==> src/rtl/muldiv_div_unit.sv <==
// rtl/muldiv_div_unit.sv - iterative RV32M DIV/DIVU/REM/REMU unit
// Restoring divide on operand magnitudes; sign fix-up folded into the final CALC step.
module muldiv_div_unit #(
    parameter int XLEN           = 32,
    parameter int BITS_PER_CYCLE = 1
) (
    input  logic            clk,
    input  logic            rst,
    input  logic            start_,
    input  logic            flush_,
    input  logic [2:0]      funct3_,
    input  logic [XLEN-1:0] rs1_value,
    input  logic [XLEN-1:0] rs2_value,
    input  logic [4:0]      rd_in_,
    output logic            busy_,
    output logic            done_,
    output logic [XLEN-1:0] result_,
    output logic [4:0]      rd_out_
);
    localparam int N  = XLEN / BITS_PER_CYCLE;
    localparam int CW = (N > 1) ? $clog2(N) : 1;

    typedef enum logic [1:0] {S_IDLE, S_CALC, S_DONE} state_t;

    state_t          r_state, w_next;
    logic [CW-1:0]   r_cnt;
    logic [XLEN-1:0] r_rem, r_quo, r_dvs;
    logic            r_is_rem, r_neg_q, r_neg_r;
    logic [4:0]      r_rd, r_rd_out;
    logic [XLEN-1:0] r_result;

    logic            w_signed, w_is_rem, w_accept, w_div0, w_ovf, w_special, w_last;
    logic [XLEN-1:0] w_special_res, w_abs1, w_abs2;
    logic [XLEN-1:0] w_step_rem, w_step_quo, w_fix_q, w_fix_r, w_calc_res;

    assign w_signed  = (funct3_ == 3'b100) || (funct3_ == 3'b110);
    assign w_is_rem  = (funct3_ == 3'b110) || (funct3_ == 3'b111);
    assign w_accept  = (r_state == S_IDLE) && start_ && !flush_;
    assign w_div0    = (rs2_value == '0);
    assign w_ovf     = w_signed && (rs1_value == {1'b1, {(XLEN-1){1'b0}}}) && (rs2_value == '1);
    assign w_special = w_div0 || w_ovf;
    // Overflow case: DIV returns the dividend (most negative value), REM returns 0.
    assign w_special_res = w_div0 ? (w_is_rem ? rs1_value : '1)
                                  : (w_is_rem ? '0 : rs1_value);
    assign w_abs1 = (w_signed && rs1_value[XLEN-1]) ? -rs1_value : rs1_value;
    assign w_abs2 = (w_signed && rs2_value[XLEN-1]) ? -rs2_value : rs2_value;
    assign w_last = (r_cnt == CW'(N - 1));

    always_comb begin
        logic [XLEN-1:0] v_rem;
        logic [XLEN-1:0] v_quo;
        logic [XLEN:0]   v_sh;
        v_rem = r_rem;
        v_quo = r_quo;
        v_sh  = '0;
        for (int i = 0; i < BITS_PER_CYCLE; i++) begin
            v_sh  = {v_rem, v_quo[XLEN-1]};
            v_quo = {v_quo[XLEN-2:0], 1'b0};
            if (v_sh >= {1'b0, r_dvs}) begin
                v_sh     = v_sh - {1'b0, r_dvs};
                v_quo[0] = 1'b1;
            end
            v_rem = v_sh[XLEN-1:0];
        end
        w_step_rem = v_rem;
        w_step_quo = v_quo;
    end

    assign w_fix_q    = r_neg_q ? -w_step_quo : w_step_quo;
    assign w_fix_r    = r_neg_r ? -w_step_rem : w_step_rem;
    assign w_calc_res = r_is_rem ? w_fix_r : w_fix_q;

    always_comb begin
        w_next = r_state;
        case (r_state)
            S_IDLE: if (w_accept) w_next = w_special ? S_DONE : S_CALC;
            S_CALC: begin
                if (flush_)      w_next = S_IDLE;
                else if (w_last) w_next = S_DONE;
            end
            S_DONE:  w_next = S_IDLE;
            default: w_next = S_IDLE;
        endcase
    end

    assign busy_   = (r_state != S_IDLE);
    assign done_   = (r_state == S_DONE) && !flush_;
    assign result_ = r_result;
    assign rd_out_ = r_rd_out;

    always_ff @(posedge clk or negedge rst) begin
        if (!rst) begin
            r_state  <= S_IDLE;
            r_cnt    <= '0;
            r_rem    <= '0;
            r_quo    <= '0;
            r_dvs    <= '0;
            r_is_rem <= 1'b0;
            r_neg_q  <= 1'b0;
            r_neg_r  <= 1'b0;
            r_rd     <= '0;
            r_rd_out <= '0;
            r_result <= '0;
        end else begin
            r_state <= w_next;
            if (w_accept) begin
                r_is_rem <= w_is_rem;
                r_neg_q  <= w_signed && (rs1_value[XLEN-1] ^ rs2_value[XLEN-1]);
                r_neg_r  <= w_signed && rs1_value[XLEN-1];
                r_rd     <= rd_in_;
                r_cnt    <= '0;
                r_rem    <= '0;
                r_quo    <= w_abs1;
                r_dvs    <= w_abs2;
                if (w_special) begin
                    r_result <= w_special_res;
                    r_rd_out <= rd_in_;
                end
            end else if (r_state == S_CALC && !flush_) begin
                r_rem <= w_step_rem;
                r_quo <= w_step_quo;
                r_cnt <= r_cnt + 1'b1;
                if (w_last) begin
                    r_result <= w_calc_res;
                    r_rd_out <= r_rd;
                end
            end
        end
    end
endmodule

==> config.mk <==
export PLATFORM = ihp-sg13g2
export DESIGN_NAME = muldiv_div_unit
export DESIGN_NICKNAME = d
export VERILOG_FILES = /design/src/rtl/muldiv_div_unit.sv
export SDC_FILE = /design/constraint.sdc
export NUM_CORES = 1
export LEC_CHECK = 0
export BUFFER_PORTS_ARGS = -buffer_cell sg13g2_buf_1
export CELL_PAD_IN_SITES_DETAIL_PLACEMENT = 1
export CELL_PAD_IN_SITES_GLOBAL_PLACEMENT = 1
export CORE_MARGIN = 25
export CORE_UTILIZATION = 48
export CTS_CLUSTER_SIZE = 8
export DETAILED_ROUTE_END_ITERATION = 16
export HOLD_SLACK_MARGIN = 0.1
export PLACE_DENSITY_LB_ADDON = 0.1
export RECOVER_POWER = 100
export SETUP_SLACK_MARGIN = 0.5
export SLEW_MARGIN = 40
export SYNTH_ARGS = -nofsm -noshare
export SYNTH_HDL_FRONTEND = slang
export SYNTH_SLANG_ARGS = --single-unit
==> constraint.sdc <==
create_clock -name clk -period 3.6 [get_ports clk]
set_input_delay 0.18 -clock clk [delete_from_list [all_inputs] [get_ports clk]]
set_output_delay 0.18 -clock clk [all_outputs]
set_load 0.02 [all_outputs]
==> results.json, run 1 <==
{
  "gp_congestion": 0.5053,
  "gr-total-overflow": 0,
  "synth.net_count": 1959,
  "ys_types": 35,
  "port_buffers": 114,
  "startpoint_type": "register",
  "clockBufferDepth": 3,
  "status": "complete, but fails checks",
  "n_tap_cell": 0,
  "ir_drop_mv": 8.694,
  "hpwl_um": 50390,
  "ios": 115,
  "grt_first_pass_wirelength_um": 97510,
  "rsz0062_at_grt": "true",
  "crit_fanout": 6,
  "cp_num_buf_inv": 4,
  "worst_ep_arrival_time_ps": 3430,
  "finalMaxSlewViolations": 0,
  "synthCells": 1883,
  "rows": 58,
  "slew_headroom": 0.7816,
  "yosys_warnings": 1,
  "drt-initial-drc-count": 892,
  "startpoint": "r_quo[31]",
  "start_util": 0.4917,
  "syn_area_um2": 24060,
  "grt_max_degree": 17,
  "violations": "max-fanout violations",
  "yosys-top-cells-count": "o21ai_1 (229), nand2_1 (220), buf_1 (186), dfrbpq_1 (148), nor2_1 (138)",
  "layout.nets": 2127,
  "synth_seq_cells": 148,
  "min_from": "rs2_value[5]",
  "path_clk_slew_ps": 30,
  "cts_made_buffers": 49,
  "critical-path-slowest-cell": "a221oi_1",
  "cts_root_buf": "buf_8",
  "wl_per_cell_um": 31.50,
  "die-height_um": 273.9,
  "worstMarginPinSlew_ps": 547.7,
  "drt-pass1-iter-count": 5,
  "cp_top_family": "simple AND/OR/NAND/NOR gates",
  "fmax_ghz": 0.3133,
  "worst-path-stages": 18,
  "reg2reg_from": "r_quo[31]",
  "timing.final.hold_violations": 0,
  "avgSynthCellArea_um2": 12.78,
  "dp_slack_ps": 169.2,
  "slowest_delay_ps": 260,
  "cts_sinks": 148,
  "h-tree-depth": 5,
  "postRouteAntennaNets": 0,
  "cp.required_ps": 3840,
  "ys_seq_area_frac": 0.3014,
  "area_growth_pct": 11.24,
  "setup_ws_ps": 408.0,
  "regToRegSetupSlack_ps": 410,
  "cts_tree": "done",
  "diodes": 0,
  "setup_tns_ps": 0,
  "dieArea_um2": 75010,
  "ff2ff_path_depth": 18,
  "synth_ff_type": "dfrbpq_1",
  "setup_viol": 0,
  "grtUsageTotal": 0.1093,
  "yosysMostFrequentCell": "o21ai_1",
  "skew_ps": 13.26,
  "drive_gt1_frac": 0.04124,
  "crit_type": "reg -> reg",
  "synth_top_area_share": 0.3014,
  "drv_cap": 0,
  "period_minus_slack_ps": 3192,
  "grt_pass1_vias": 13645,
  "cp-endpoint": "result_[30]",
  "power_leakage_nw": 1317,
  "regToRegEndpoint": "result_[30]",
  "yosysTopAreaCell": "dfrbpq_1",
  "route.detailed.drc": 0,
  "wirelength_um": 64910,
  "synth_area_leaders": "dfrbpq_1 (30%), o21ai_1 (8.6%), nand2_1 (6.6%)",
  "end_kind": "register",
  "power_density_nw_per_um2": 389.4,
  "drv_fanout": 1,
  "min_path_type": "in -> reg",
  "vias": 13552,
  "avgViaCountPerCell": 6.575,
  "finalCritPeriodShare": 0.8867,
  "die_x_um": 273.9,
  "critical_path.cell_chain": "nand2b_1, a221oi_1, o21ai_1, a221oi_1, o21ai_1, buf_1, buf_1, a221oi_1, buf_2, nor4_1, or4_1, nor4_2, and3_1, nand3_1, buf_1, nor3_1, nor4_1, nor4_2",
  "antenna_found_initial": 0,
  "core_um2": 48930,
  "clock_latency_ps": 380
}
[per-stage QoR]
step / hold slack (ps) / power [mW] / instances / instance area, um^2 / util
CTS: 103.2 / 10.21 / 2017 / 26430 / 0.5400
finish: 121.0 / 10.42 / 2061 / 26760 / 0.5469
detailed placement: 276.1 / 8.037 / 1884 / 23800 / 0.4864
global route: 105.5 / 11.07 / 2061 / 26760 / 0.5469
global placement: 275.2 / 7.898 / 1884 / 23800 / 0.4864
floorplan: 262.5 / 7.064 / 1883 / 24060 / -
[report_power, final]
part | internal [mW] | switching [mW]
sequential | 2.98 | 0.458
combinational | 1.96 | 3.03
clock | 1.33 | 0.669
[sequential cells by signal (all words and copies together) (netlist names)]
signal / cells
r_is_rem: 1
rd_out_: 5
r_rem: 32
r_neg_r: 1
r_state: 2
r_cnt: 5
r_quo: 32
r_neg_q: 1
r_rd: 5
r_dvs: 32
result_: 32
[how the worst min path moves through the flow]
stage,end,cells after the start,slack (ps)
final,r_dvs[5],3,120
after global placement,result_[7],2,280
after floorplan,r_dvs[2],2,260
after detailed placement,result_[4],2,280
after global routing,r_quo[14],3,110
after CTS,r_dvs[5],3,100
[kinds of logic after synthesis]
logic type | after synthesis | synth area share
and+or+nand+nor | 747 | 0.2751
AOI/OAI and AO/OA | 426 | 0.1752
buffers and inverters | 344 | 0.1093
xor gates and xnor gates | 168 | 0.1014
DFF | 148 | 0.3014
muxes | 50 | 0.03771
[cell type report]
| cell class | count | area [um^2] |
|---|---|---|
| clock inverter | 12 | 65.32 |
| fill | 3518 | 22170 |
| clock buffer | 49 | 1504 |
| timing repair buffer | 382 | 3309 |
| inverter | 79 | 433.6 |
| multi-input combinational | 1391 | 14190 |
| sequential | 148 | 7258 |
[routing by layer]
layer | track usage | routed length, um | vias to the layer above
Metal5 | 0 | 17 | -
Metal4 | 0.001857 | 2777 | 2
Metal3 | 0.1640 | 26990 | 368
Metal2 | 0.2835 | 35130 | 6436
Metal1 | - | - | 6746
[tightest hold or removal path: stages]
cell     delay (ps)
buf_1            80
xnor2_1         120
o21ai_1          60
[layout by cell type (no fill, tap or decap), types with 38 or more instances in the layout]
cell,count
a221oi_1,38
dlygate4sd3_1,54
xor2_1,64
o21ai_1,229
nand3_1,40
dfrbpq_1,144
a21oi_1,104
nand4_1,38
nor3_1,58
mux2_1,50
nand2b_1,50
inv_1,89
xnor2_1,104
nor2_1,139
buf_1,316
nor2b_1,40
nand2_1,220
[what timing repair did]
action	in CTS	in global routing
hold buffers	54	0
setup buffers	18	44
setup endpoints to repair	30	34
gates resized for setup	1	24
hold endpoints to repair	56	0
pin swaps	10	22
(Power assumes the default switching activity.)
==> inputs of run 2 (changes only) <==
CORE_ASPECT_RATIO = 0.5   (was not set)
==> results.json, run 2 (synthesized netlist as in run 1, its figures left out) <==
{
  "status": "complete, but fails checks",
  "violations": "max-fanout violations",
  "grt_pass1_vias": 13897,
  "cts_sinks": 148,
  "stdcell_area_um2": 26990,
  "grt_first_pass_wirelength_um": 100500,
  "startpoint_type": "register",
  "worstMarginPinSlew_ps": 585.1,
  "grt_max_degree": 17,
  "finalMaxSlewViolations": 0,
  "grtUsageTotal": 0.1138,
  "drt-initial-drc-count": 847,
  "worst_ep_arrival_time_ps": 3380,
  "gp_congestion": 0.5011,
  "rows": 41,
  "fin_cells": 2040,
  "dpl_cell_area_um2": 23890,
  "wirelength_um": 68920,
  "avgViaCountPerCell": 6.683,
  "die_x_um": 366.6,
  "cts_tree": "done",
  "core_um2": 48950,
  "crit_fanout": 6,
  "fin_hold_ws_ps": 140.7,
  "critical-path-slowest-cell": "a221oi_1",
  "n_tap_cell": 0,
  "diodes": 0,
  "cp.required_ps": 3750,
  "reg2reg_from": "r_quo[31]",
  "dp.cells": 1896,
  "hpwl_um": 53710,
  "slowest_delay_ps": 280,
  "antenna_found_initial": 0,
  "gr-total-overflow": 0,
  "cts_made_buffers": 49,
  "setup_viol": 0,
  "finalCritPeriodShare": 0.8958,
  "vias": 13633,
  "slew_headroom": 0.7667,
  "clockBufferDepth": 3,
  "min_from": "rs1_value[5]",
  "crit_type": "reg -> reg",
  "die-height_um": 208.3,
  "skew_ps": 12.95,
  "period_minus_slack_ps": 3225,
  "start_util": 0.4915,
  "route.detailed.drc": 0,
  "ir_drop_mv": 8.894,
  "timing.final.hold_violations": 0,
  "drive_gt1_frac": 0.05245,
  "ios": 115,
  "cts_root_buf": "buf_16",
  "power_leakage_nw": 1316,
  "drv_fanout": 1,
  "area_growth_pct": 12.16,
  "rsz0062_at_grt": "true",
  "clock_latency_ps": 300,
  "startpoint": "r_quo[31]",
  "layout.nets": 2106,
  "setup_tns_ps": 0,
  "postRouteAntennaNets": 0,
  "min_path_type": "in -> reg",
  "end_kind": "register",
  "drv_cap": 0,
  "dp_slack_ps": 103.0,
  "power_density_nw_per_um2": 431.4,
  "dieArea_um2": 76370,
  "wl_per_cell_um": 33.79,
  "critical_path.cell_chain": "nand2b_2, a221oi_1, buf_1, o21ai_1, a221oi_1, o21ai_1, a221oi_1, buf_1, buf_1, buf_1, buf_1, a221oi_1, nand3_1, and2_2, and4_1, nand2_2, nor3_1, mux2_1, nor4_1",
  "final_cell_mix": "buf_1 (339), o21ai_1 (229), nand2_1 (220), dfrbpq_1 (139), nor2_1 (138)",
  "final_common_cell": "buf_1",
  "cp_common_cell": "buf_1",
  "port_buffers": 114,
  "path_clk_slew_ps": 20,
  "fmax_ghz": 0.3101,
  "setup_ws_ps": 375.1,
  "drt-pass1-iter-count": 5,
  "h-tree-depth": 5
}
-- run 2: cell count changes in the layout (fill, tap and decap cells not counted), sizes merged --
cell and change:
buf +27, dlygate4sd3 -48
-- run 2: what timing repair did --
item | 4_1_cts | 5_1_grt
pin swaps | 12 | 36
endpoints found under the hold margin | 6 | 0
resized for setup | 2 | 57
endpoints found under the setup margin | 30 | 30
hold buffers | 6 | 0
setup buffers | 18 | 59
-- run 2: routing by layer --
| layer | GRT usage | vias to the layer above | wire (um) |
|---|---|---|---|
| Metal2 | 0.2526 | 6556 | 32970 |
| Metal5 | 0 | - | 104 |
| Metal4 | 0.001131 | 10 | 1814 |
| Metal1 | - | 6723 | - |
| Metal3 | 0.2060 | 344 | 34030 |
-- run 2: path summary, 6_finish.rpt --
kind                                to  slack (ps)  cells past startpoint
hold / removal                r_quo[5]         140                      3
setup reg to reg           result_[29]         380                     19
hold reg to reg             result_[6]         280                      2
max in group asynchronous   result_[5]        2280                      5
setup / recovery           result_[29]         380                     19
min in group asynchronous    r_quo[16]         330                      1
-- run 2: through the flow --
| stage | util | total power, mW |
|---|---|---|
| final | 0.5513 | 11.64 |
| after global routing | 0.5513 | 12.23 |
| after CTS | 0.5400 | 11.10 |
| after detailed placement | 0.4881 | 8.216 |
| after global placement | 0.4881 | 8.019 |
| after floorplan | - | 7.064 |
-- run 2: area by class of cell --
cell class	instances	area [um^2]
fill	3490	21960
multi-input combinational	1391	14250
sequential	148	7267
timing repair buffer	361	2743
clock buffer	49	2223
inverter	79	440.9
clock inverter	12	65.32
-- run 2: power breakdown --
group	total [mW]	internal, mW	switching, mW
Clock	2.74	1.98	0.760
Sequential	3.47	2.99	0.479
Combinational	5.43	2.09	3.35
Total	11.6	7.05	4.59
-- run 2: critical path, delay by kind of cell, from the launching register on --
family          cells  cell delay [ps]
compound gates      6              970
mux                 1              200
buf+inv             5              770
simple gates        7              950
flops               1              190
